**src/rtl/ddsm_fcw_ramp_ctrl.sv**
```systemverilog
// FCW ramp sequencer for the DDSM: walks the modulator word from its current value to a
// host target in fixed-dwell steps and signals completion after the alignment latency.
module ddsm_fcw_ramp_ctrl #(
  parameter int unsigned P_DWELL    = 4,
  parameter logic [23:0] P_INIT_FCW = 24'h000000
) (
  input  logic        i_clk,
  input  logic        i_rst,
  input  logic        i_req_valid,
  output logic        o_req_ready,
  input  logic [23:0] i_target,
  input  logic [23:0] i_step,
  input  logic        i_abort,
  output logic [7:0]  o_msb,
  output logic [7:0]  o_isb,
  output logic [7:0]  o_lsb,
  output logic        o_upd,
  output logic        o_busy,
  output logic        o_done
);

  typedef enum logic [1:0] {
    S_IDLE,
    S_RAMP,
    S_SETTLE
  } state_t;

  localparam logic [15:0] DWELL_RELOAD = 16'(P_DWELL - 1);

  state_t      state, state_nx;
  logic [23:0] cur, cur_nx;
  logic [23:0] tgt, tgt_nx;
  logic [23:0] stp, stp_nx;
  logic [15:0] dcnt, dcnt_nx;
  logic        scnt, scnt_nx;
  logic        upd, upd_nx;
  logic        done, done_nx;

  // Next ramp value; 25-bit intermediates keep the clamp free of wrap-around.
  logic [24:0] sum;
  logic [24:0] gap;
  logic [23:0] step_val;

  always_comb begin
    sum = {1'b0, cur} + {1'b0, stp};
    gap = {1'b0, cur} - {1'b0, tgt};
    if (stp == 24'd0) begin
      step_val = tgt;
    end else if (cur < tgt) begin
      step_val = (sum >= {1'b0, tgt}) ? tgt : sum[23:0];
    end else if (cur > tgt) begin
      step_val = ({1'b0, stp} >= gap) ? tgt : (cur - stp);
    end else begin
      step_val = tgt;
    end
  end

  always_comb begin
    // NOTE: every next-state variable gets a default first so no path infers a latch.
    state_nx = state;
    cur_nx   = cur;
    tgt_nx   = tgt;
    stp_nx   = stp;
    dcnt_nx  = dcnt;
    scnt_nx  = scnt;
    upd_nx   = 1'b0;
    done_nx  = 1'b0;

    unique case (state)
      S_IDLE: begin
        if (i_req_valid) begin
          tgt_nx   = i_target;
          stp_nx   = i_step;
          dcnt_nx  = 16'd0;
          state_nx = S_RAMP;
        end
      end

      S_RAMP: begin
        if (i_abort) begin
          state_nx = S_IDLE;
        end else if (dcnt == 16'd0) begin
          cur_nx  = step_val;
          upd_nx  = 1'b1;
          dcnt_nx = DWELL_RELOAD;
          if (step_val == tgt) begin
            state_nx = S_SETTLE;
            scnt_nx  = 1'b0;
          end
        end else begin
          dcnt_nx = dcnt - 16'd1;
        end
      end

      // Two cycles here cover the msb alignment delay downstream.
      S_SETTLE: begin
        if (i_abort) begin
          state_nx = S_IDLE;
        end else if (!scnt) begin
          scnt_nx = 1'b1;
        end else begin
          done_nx  = 1'b1;
          state_nx = S_IDLE;
        end
      end

      default: state_nx = S_IDLE;
    endcase
  end

  // NOTE: sequential state uses non-blocking assignments so all registers update together.
  always_ff @(posedge i_clk) begin
    if (i_rst) begin
      state <= S_IDLE;
      cur   <= P_INIT_FCW;
      tgt   <= P_INIT_FCW;
      stp   <= 24'd0;
      dcnt  <= 16'd0;
      scnt  <= 1'b0;
      upd   <= 1'b0;
      done  <= 1'b0;
    end else begin
      state <= state_nx;
      cur   <= cur_nx;
      tgt   <= tgt_nx;
      stp   <= stp_nx;
      dcnt  <= dcnt_nx;
      scnt  <= scnt_nx;
      upd   <= upd_nx;
      done  <= done_nx;
    end
  end

  // All three lanes come from the one cur register, so bytes never skew.
  assign o_msb       = cur[23:16];
  assign o_isb       = cur[15:8];
  assign o_lsb       = cur[7:0];
  assign o_upd       = upd;
  assign o_done      = done;
  assign o_req_ready = (state == S_IDLE);
  assign o_busy      = (state != S_IDLE);

endmodule

```
**config.mk**
```make
export PLATFORM = ihp-sg13g2
export DESIGN_NAME = ddsm_fcw_ramp_ctrl
export DESIGN_NICKNAME = d
export VERILOG_FILES = /design/src/rtl/ddsm_fcw_ramp_ctrl.sv
export SDC_FILE = /design/constraint.sdc
export NUM_CORES = 1
export LEC_CHECK = 0
export BUFFER_PORTS_ARGS = -buffer_cell sg13g2_buf_1
export CAP_MARGIN = 15
export CORE_MARGIN = 18
export CORE_UTILIZATION = 30
export DETAILED_ROUTE_END_ITERATION = 6
export SETUP_SLACK_MARGIN = 0.15
export SKIP_CTS_REPAIR_TIMING = 1
export SLEW_MARGIN = 0
export SYNTH_ARGS = -nofsm -noshare
export SYNTH_HDL_FRONTEND = slang
export SYNTH_SLANG_ARGS = --single-unit
export TNS_END_PERCENT = 10
```
**constraint.sdc**
```tcl
create_clock -name i_clk -period 3.3 [get_ports i_clk]
set_clock_uncertainty 0.05 [all_clocks]
set_input_delay 0.165 -clock i_clk [delete_from_list [all_inputs] [get_ports i_clk]]
set_output_delay 0.165 -clock i_clk [all_outputs]
set_load 0.02 [all_outputs]
```
==> results of run 1 <==
routing by layer:
layer   share of wire  vias to the layer above  GRT usage
Metal5         0.0041                        -          0
Metal4          0.080                       38    0.00425
Metal3           0.45                      807      0.147
Metal2           0.46                     7075      0.210
Metal1              -                     7488          -
critical path, delay by kind of cell, from the launching register on:
family	cells	cell delay [ns]
AOI/OAI and AO/OA	12	1.57
xor gates and xnor gates	1	0.11
buffers and inverters	7	0.74
DFF	1	0.19
and+or+nand+nor	6	0.86
per-stage QoR:
step | TNS (ns) | util | cells
after CTS | -9.64 | 0.359 | 2339
after detailed placement | -8.92 | 0.347 | 2308
final | -4.12 | 0.380 | 2425
after global routing | -8.99 | 0.380 | 2425
after floorplan | 0 | - | 1955
after global placement | -5.38 | 0.347 | 2308
cells by family (layout without fill, tap and decap cells):
logic type / Yosys count / in the layout / synth area share
xor gates and xnor gates: 106 / 106 / 0.0718
buffers and inverters: 308 / 778 / 0.115
muxes: 19 / 19 / 0.0161
AOI/OAI and AO/OA: 509 / 509 / 0.249
DFF: 93 / 93 / 0.213
other: 1 / 93 / 0.000339
and+or+nand+nor: 827 / 827 / 0.335
state kept, by name, summed over array words and instances, names as in the netlist:
name and cells:
stp 24, cur 24, o_upd 1, scnt 1, state 2, tgt 24, o_done 1, dcnt 16
where the power goes:
part	internal [mW]	total [mW]	switching [mW]
logic	1.03	2.42	1.38
registers	1.63	1.68	0.0528
clock network	0.768	1.20	0.428
final timing paths:
check                          endpoint  slack, ns
setup / recovery  state[0]$_SDFFE_PP0P_      -0.34
hold / removal     tgt[23]$_SDFFE_PP0P_       0.03
setup reg to reg  state[0]$_SDFFE_PP0P_      -0.34
hold reg to reg   dcnt[15]$_SDFFE_PP0P_       0.23
cell type report:
class                   count  share of cell area
multi-input cells        1461               0.543
repair buffers            671               0.215
flip-flops and latches     93               0.170
clock buffers              28              0.0309
tie cells                  93              0.0252
inverters                  76              0.0156
clock inverters             3            0.000609
cell usage in the layout, fill, tap and decap left out, types with 18 or more instances in the layout:
| cell type | n |
|---|---|
| dfrbpq_1 | 88 |
| buf_16 | 18 |
| a21oi_1 | 173 |
| buf_1 | 557 |
| nand4_1 | 27 |
| nor2_1 | 172 |
| a21o_1 | 53 |
| dlygate4sd3_1 | 46 |
| nand2b_1 | 54 |
| buf_2 | 53 |
| nor3_1 | 50 |
| a221oi_1 | 82 |
| a22oi_1 | 32 |
| nand2_1 | 225 |
| inv_1 | 77 |
| tiehi | 93 |
| xor2_1 | 32 |
| or2_1 | 25 |
| nor4_1 | 37 |
| o21ai_1 | 156 |
| and2_1 | 49 |
| mux2_1 | 18 |
| nand3_1 | 47 |
| xnor2_1 | 74 |
| nor2b_1 | 52 |
==> results.cfg, run 1 <==
[outcome]
status = complete, but fails checks
violations = fanout limit, setup timing

[pwr]
leakage_nw = 2830
power-per-cell-area_mw_per_mm2 = 198
ir_drop_mv = 7.58
finalPower_mw = 5.30

[layout]
multi_input_area_sq_mm = 0.0146
synthToLayoutAreaGrowth_pct = 25.2
diodes = 0
design_area_sq_mm = 0.0268
final_net_count = 2465
fillers = 4763
drive_gt1_frac = 0.0598
seqCellArea_sq_mm = 0.00457

[grt]
grt_max_degree = 17
grt_pass1_vias = 14385
overflow = 0
grt_antenna_before_repair = 0
grt_first_pass_wirelength_microns = 96700
grt_usage = 0.0885

[setup_path]
crit_fanout = 7
startpoint = cur[2]$_SDFFE_PP0P_
worstSetupStartpointType = flip-flop
slowest_stage = or4_1
cpMostUsedCell = o21ai_1
end_kind = flip-flop
timing_worst_setup_path_type = reg -> reg
worstPathRequired_ns = 3.44
r2r_start = cur[2]$_SDFFE_PP0P_
cp_data_arrival_time_ns = 3.78
r2r_cells = 26
cp_slowest_stage_delay_ns = 0.20

[place]
post_dp_cell_area_sq_mm = 0.0245
gp_congestion = 0.545
port_buffers = 79
dp_hpwl_microns = 53900
post-place-ws_ns = -0.492

[logic_synthesis]
synth_seq_cells = 93
syn_inst = 1863
yosysSeqAreaShare = 0.213
yosysMostFrequentCell = nand2_1
yosysTopAreaCell = dfrbpq_1
netlist_area_sq_mm = 0.0214
synth_top_area_frac = 0.213
synth_warnings = 1
synth_area_per_cell_sq_um = 11.5
yosys.cell_types.count = 38
synth_commonest_cells = 228 x nand2_1, 182 x a21oi_1, 178 x nor2_1
ys.flop_type = dfrbpq_1
ys_top_cells_by_area = dfrbpq_1 21%, nand2_1 7.7%, a21oi_1 7.7%

[timing]
rsz0062_at_grt = true
period_minus_slack_ns = 3.64
fmax_ghz = 0.275
fanout_violations = 1
worst_pin_slew_ns = 0.453
fin_ws_ns = -0.341
maxSlewHeadroom = 0.819
whs_ns = 0.0274
finalCritPeriodShare = 1.10
final-setup-viol-count = 25
maxSlewViolCount = 0
hold_violations = 0

[clock_tree]
cts_inserted_buffers = 17
clk_pin_slew_ns = 0.03
cts_tree = done
cts_sinks = 93
insertion_delay_ns = 0.32
htreeDepth = 4
clk_path_buf_depth = 2
cts_root_buffer = buf_8

[hold_path]
hp-start = i_target[23]
hold_path_class = in -> reg
hold-path-cell-count = 3

[route]
route.vias.total = 15408
first_pass_iters = 6
metal2_length_microns = 29800
drt_iter0_drc = 1306
wl_metal3_microns = 29400
vias_per_cell = 6.35
dr_wl_metal4_microns = 5200
detail_route.wl_per_cell_microns = 26.7
detail_route.wirelength_microns = 64700
antenna_left = 0
drc_errors = 0

[die]
core_region_area_sq_mm = 0.0706
rows = 70
nWellTaps = 0
dieArea_sq_mm = 0.0920
start_util = 0.303
die_h_microns = 303
die_w_microns = 303
ios = 80

[run]
cap_violations = 0
No activity file was read; power rests on OpenSTA's default activity.
==> run 2, diff against run 1 <==
--- a/config.mk
+++ b/config.mk
@@ -5,11 +5,11 @@
 export SDC_FILE = /design/constraint.sdc
 export NUM_CORES = 1
 export LEC_CHECK = 0
-export BUFFER_PORTS_ARGS = -buffer_cell sg13g2_buf_1
 export CAP_MARGIN = 15
 export CORE_MARGIN = 18
 export CORE_UTILIZATION = 30
 export DETAILED_ROUTE_END_ITERATION = 6
+export DONT_BUFFER_PORTS = 1
 export SETUP_SLACK_MARGIN = 0.15
 export SKIP_CTS_REPAIR_TIMING = 1
 export SLEW_MARGIN = 0
==> run 2 against run 1 <==
  * The flow still finishes with violations (fanout limit, setup timing)
  * Critical path type unchanged
  * Fmax rose by 0.67%
  * Utilization fell by 0.91 points
  * Die area is the same
  * Routed wire length fell by 0.87%
  * Design area shrank 2.4%
  * Cell count is 3.7% lower
  * Highest routed layer unchanged
  * Largest cell class unchanged
==> results.cfg, run 2 (same netlist as run 1, synthesis figures left out) <==
[outcome]
status = complete, but fails checks
violations = fanout limit, setup timing

[clock_tree]
cts_sinks = 93
htreeDepth = 4
clk_pin_slew_ns = 0.03
cts_inserted_buffers = 17
cts_tree = done
insertion_delay_ns = 0.31
cts_root_buffer = buf_8
clk_path_buf_depth = 2

[place]
post_dp_cell_area_sq_mm = 0.0240
dp.cells = 2225
port_buffers = 0
gp_congestion = 0.521
dp_hpwl_microns = 53400

[grt]
grt_pass1_vias = 13963
grt_max_degree = 78
grt_first_pass_wirelength_microns = 95300
grt_usage = 0.0876
overflow = 0
grt_antenna_before_repair = 0

[route]
vias_per_cell = 6.43
detail_route.wirelength_microns = 64100
drc_errors = 0
detail_route.wl_per_cell_microns = 27.5
antenna_left = 0
route.vias.total = 15009
drt_iter0_drc = 1108
first_pass_iters = 5

[run]
cap_violations = 0

[timing]
maxSlewViolCount = 0
whs_ns = 0.0280
hold_violations = 0
fanout_violations = 2
finalCritPeriodShare = 1.10
fin_ws_ns = -0.317
maxSlewHeadroom = 0.847
final-setup-viol-count = 23
period_minus_slack_ns = 3.62
fmax_ghz = 0.276
worst_pin_slew_ns = 0.383
rsz0062_at_grt = true
finalSetupTns_ns = -3.78

[layout]
drive_gt1_frac = 0.0574
stdcell_count = 2336
synthToLayoutAreaGrowth_pct = 22.2
final_net_count = 2376
design_area_sq_mm = 0.0262
largestRegisters = cur: 24 flops, stp: 24 flops, tgt: 24 flops
diodes = 0
final_common_cell = buf_1
layout_common_cells = 461 x buf_1, 227 x nand2_1, 176 x nor2_1

[die]
core_region_area_sq_mm = 0.0706
start_util = 0.303
nWellTaps = 0
die_h_microns = 303
ios = 80
dieArea_sq_mm = 0.0920
die_w_microns = 303
rows = 70

[setup_path]
cp_data_arrival_time_ns = 3.75
worstSetupStartpointType = flip-flop
worstPathRequired_ns = 3.44
end_kind = flip-flop
timing_worst_setup_path_type = reg -> reg
crit_fanout = 3

[pwr]
finalPower_mw = 5.24
power-per-cell-area_mw_per_mm2 = 200
ir_drop_mv = 3.35
leakage_nw = 2870

[hold_path]
hold_path_class = in -> reg
[run 2: routing by layer]
layer   wire length (microns)  track usage  vias up
Metal5                     96    0.0000738        -
Metal1                      -            -     7314
Metal4                   4850      0.00309       19
Metal3                  29300        0.143      809
Metal2                  29900        0.211     6867
[run 2: critical path: stages (launching register included)]
cell      delay (ns)
dfrbpq_1        0.18
nor2b_2         0.11
a221oi_1        0.12
or3_1           0.19
a221oi_1        0.34
buf_8           0.17
a21oi_2         0.08
xnor2_1         0.12
buf_1           0.10
nand4_1         0.18
nand3_1         0.10
nor4_2          0.05
a221oi_1        0.19
buf_2           0.14
o21ai_1         0.09
buf_2           0.11
a22oi_1         0.12
buf_2           0.14
nor4_1          0.05
or2_1           0.12
or4_1           0.20
a221oi_1        0.11
nand4_1         0.15
buf_2           0.13
o21ai_1         0.09
a21oi_1         0.07
[run 2: metrics by stage]
step / util / worst slack, ns
6_report: 0.371 / -0.317
5_1_grt: 0.371 / -0.546
4_1_cts: 0.352 / -0.460
3_5_place_dp: 0.340 / -0.436
3_3_place_gp: 0.340 / -0.357
2_1_floorplan: - / 0.0709
[run 2: layout make-up]
class / instances / area [sq um]
Clock buffer: 28 / 829
Tie cell: 93 / 675
Sequential cell: 93 / 4570
Clock inverter: 3 / 16.3
Timing Repair Buffer: 582 / 5140
Fill cell: 4766 / 44400
Inverter: 76 / 415
Multi-Input combinational cell: 1461 / 14500
[run 2: power breakdown]
| part | internal (mW) | switching [mW] | total [mW] |
|---|---|---|---|
| logic | 1.02 | 1.37 | 2.39 |
| registers | 1.63 | 0.0569 | 1.69 |
| clock network | 0.767 | 0.385 | 1.15 |
[run 2: final timing paths]
kind                            cells after the start               endpoint  slack (ns)                   from
worst max register to register                     25  state[0]$_SDFFE_PP0P_       -0.32    tgt[0]$_SDFFE_PP0P_
worst min-delay path                                3  state[0]$_SDFFE_PP0P_        0.03                i_abort
worst min register to register                      2  dcnt[15]$_SDFFE_PP0P_        0.23  dcnt[15]$_SDFFE_PP0P_
worst max-delay path                               25  state[0]$_SDFFE_PP0P_       -0.32    tgt[0]$_SDFFE_PP0P_
==> run 3, diff against run 2 <==
--- a/config.mk
+++ b/config.mk
@@ -6,6 +6,7 @@
 export NUM_CORES = 1
 export LEC_CHECK = 0
 export CAP_MARGIN = 15
+export CORE_ASPECT_RATIO = 0.7
 export CORE_MARGIN = 18
 export CORE_UTILIZATION = 30
 export DETAILED_ROUTE_END_ITERATION = 6
==> run 3 against run 2 <==
  * The flow finishes with violations (hold timing, fanout limit, setup timing)
  * Via count shrank 0.41%
  * Setup slack lost 0.073 ns
  * Die area grew 0.33%
  * Non-clock buffer count grew 50
  * Cell count grew 2.1%
  * Global-route usage grew 0.50 points
  * Hold slack lost 0.066 ns
  * Sequential share of layout area shrank 0.27 points
  * Critical endpoint unchanged
  * Largest cell class unchanged
  * Highest routed layer unchanged
==> results.cfg, run 3 (same netlist as run 1, synthesis figures left out) <==
[pwr]
p_sw_frac = 0.355
combPwrFrac = 0.464
p_int_mw = 3.47
p_sw_mw = 1.92
finalPower_mw = 5.39
ir_drop_mv = 8.59
pwr-share-seq = 0.312
power-per-cell-area_mw_per_mm2 = 203
clkPwrFrac = 0.224
leakage_nw = 2800

[layout]
design_area_sq_mm = 0.0266
final_net_count = 2426
layout_common_cells = 490 x buf_1, 223 x nand2_1, 175 x nor2_1
drive_gt1_frac = 0.0650
fin_util = 0.380
diodes = 0
synthToLayoutAreaGrowth_pct = 24.0
final_common_cell = buf_1
stdcell_count = 2386
largestRegisters = cur: 24 flops, stp: 24 flops, tgt: 24 flops

[clock_tree]
cts_sinks = 93
insertion_delay_ns = 0.25
cts_inserted_buffers = 17
htreeDepth = 4
cts_root_buffer = buf_16
clk_pin_slew_ns = 0.03
cts_tree = done
clk_path_buf_depth = 2

[place]
post-place-ws_ns = -0.482
dp_hpwl_microns = 56000
gp_congestion = 0.556
dp.cells = 2285
port_buffers = 0
post_dp_cell_area_sq_mm = 0.0244

[setup_path]
r2r_end = state[0]$_SDFFE_PP0P_
crit_family = compound AO/OA/AOI/OAI gates
startpoint = cur[15]$_SDFFE_PP0P_
end_kind = flip-flop
crit_cells = 22
cp_data_arrival_time_ns = 3.75
crit_fanout = 8
timing_worst_setup_path_type = reg -> reg
worstSetupStartpointType = flip-flop
cp_slowest_stage_delay_ns = 0.30
worstPathBufferInverterCount = 4
r2r_cells = 22
cpMostUsedCell = a221oi_1
cp-endpoint = state[0]$_SDFFE_PP0P_
slowest_stage = a221oi_1
worstPathRequired_ns = 3.36
r2r_start = cur[15]$_SDFFE_PP0P_
rrSetupSlack_ns = -0.39
crit_chain = buf_1, a22oi_1, a221oi_1, a221oi_1, a21o_1, o21ai_1, a221oi_1, xnor2_1, buf_2, o21ai_1, a221oi_1, nor2_1, a21oi_2, nand4_1, nand3_1, buf_2, a221oi_1, a221oi_1, nand4_1, buf_4, o21ai_1, a21oi_1

[route]
antenna_left = 0
vias_per_cell = 6.26
route.vias.total = 14948
first_pass_iters = 5
detail_route.wl_per_cell_microns = 28.6
detail_route.wirelength_microns = 68300
drc_errors = 0
drt_iter0_drc = 920

[timing]
fmax_ghz = 0.271
fin_ws_ns = -0.390
worst_pin_slew_ns = 0.502
rsz0062_at_grt = true
maxSlewViolCount = 0
fanout_violations = 3
finalCritPeriodShare = 1.12
finalSetupTns_ns = -5.06
whs_ns = -0.0384
final-setup-viol-count = 26
maxSlewHeadroom = 0.800
period_minus_slack_ns = 3.69
hold_violations = 26

[grt]
busiest_layer = Metal2
grt_antenna_before_repair = 0
grt_use_metal3 = 0.180
grt_use_metal4 = 0.000411
grt_pass1_vias = 14607
grt_first_pass_wirelength_microns = 99600
metal2_usage = 0.185
grt_max_degree = 78
overflow = 0
grt_usage = 0.0926

[die]
die_h_microns = 260
die_w_microns = 355
start_util = 0.307
rows = 58
core_region_area_sq_mm = 0.0699
nWellTaps = 0
ios = 80
dieArea_sq_mm = 0.0923

[hold_path]
hold_path_class = in -> reg

[outcome]
violations = hold timing, fanout limit, setup timing
status = complete, but fails checks

[run]
cap_violations = 0
[run 3: cell types whose count changed in the layout (fill, tap and decap cells not counted), sizes merged]
cell,delta
buf,+50
[run 3: how the worst min path moves through the flow]
stage	start	end	slack (ns)	cells after the start
final	i_rst	cur[15]$_SDFFE_PP0P_	-0.04	1
after global routing	i_rst	cur[14]$_SDFFE_PP0P_	-0.04	1
after CTS	i_step[3]	stp[3]$_SDFFE_PP0P_	-0.1	2
after detailed placement	i_rst	tgt[22]$_SDFFE_PP0P_	0.21	1
after global placement	i_rst	tgt[22]$_SDFFE_PP0P_	0.21	1
after floorplan	dcnt[15]$_SDFFE_PP0P_	dcnt[15]$_SDFFE_PP0P_	0.20	2
[run 3: power by group through the flow]
stage          logic [mW]  registers (mW)  clock network [mW]
2_1_floorplan        1.50            1.67                   0
3_3_place_gp         2.24            1.69                   0
3_5_place_dp         2.29            1.69                   0
4_1_cts              2.30            1.68                1.23
5_1_grt              2.68            1.69                1.28
6_report             2.50            1.68                1.21
[run 3: metal layers]
layer | vias up | wire length, microns
Metal5 | - | 966
Metal4 | 42 | 3050
Metal2 | 6868 | 28500
Metal3 | 627 | 35800
Metal1 | 7411 | -
[run 3: area by class of cell]
type | instances | area, sq um
Fill cell | 4668 | 43300
Tie cell | 93 | 675
Clock buffer | 28 | 851
Inverter | 76 | 415
Multi-Input combinational cell | 1461 | 14500
Clock inverter | 3 | 16.3
Sequential cell | 93 | 4560
Timing Repair Buffer | 632 | 5490
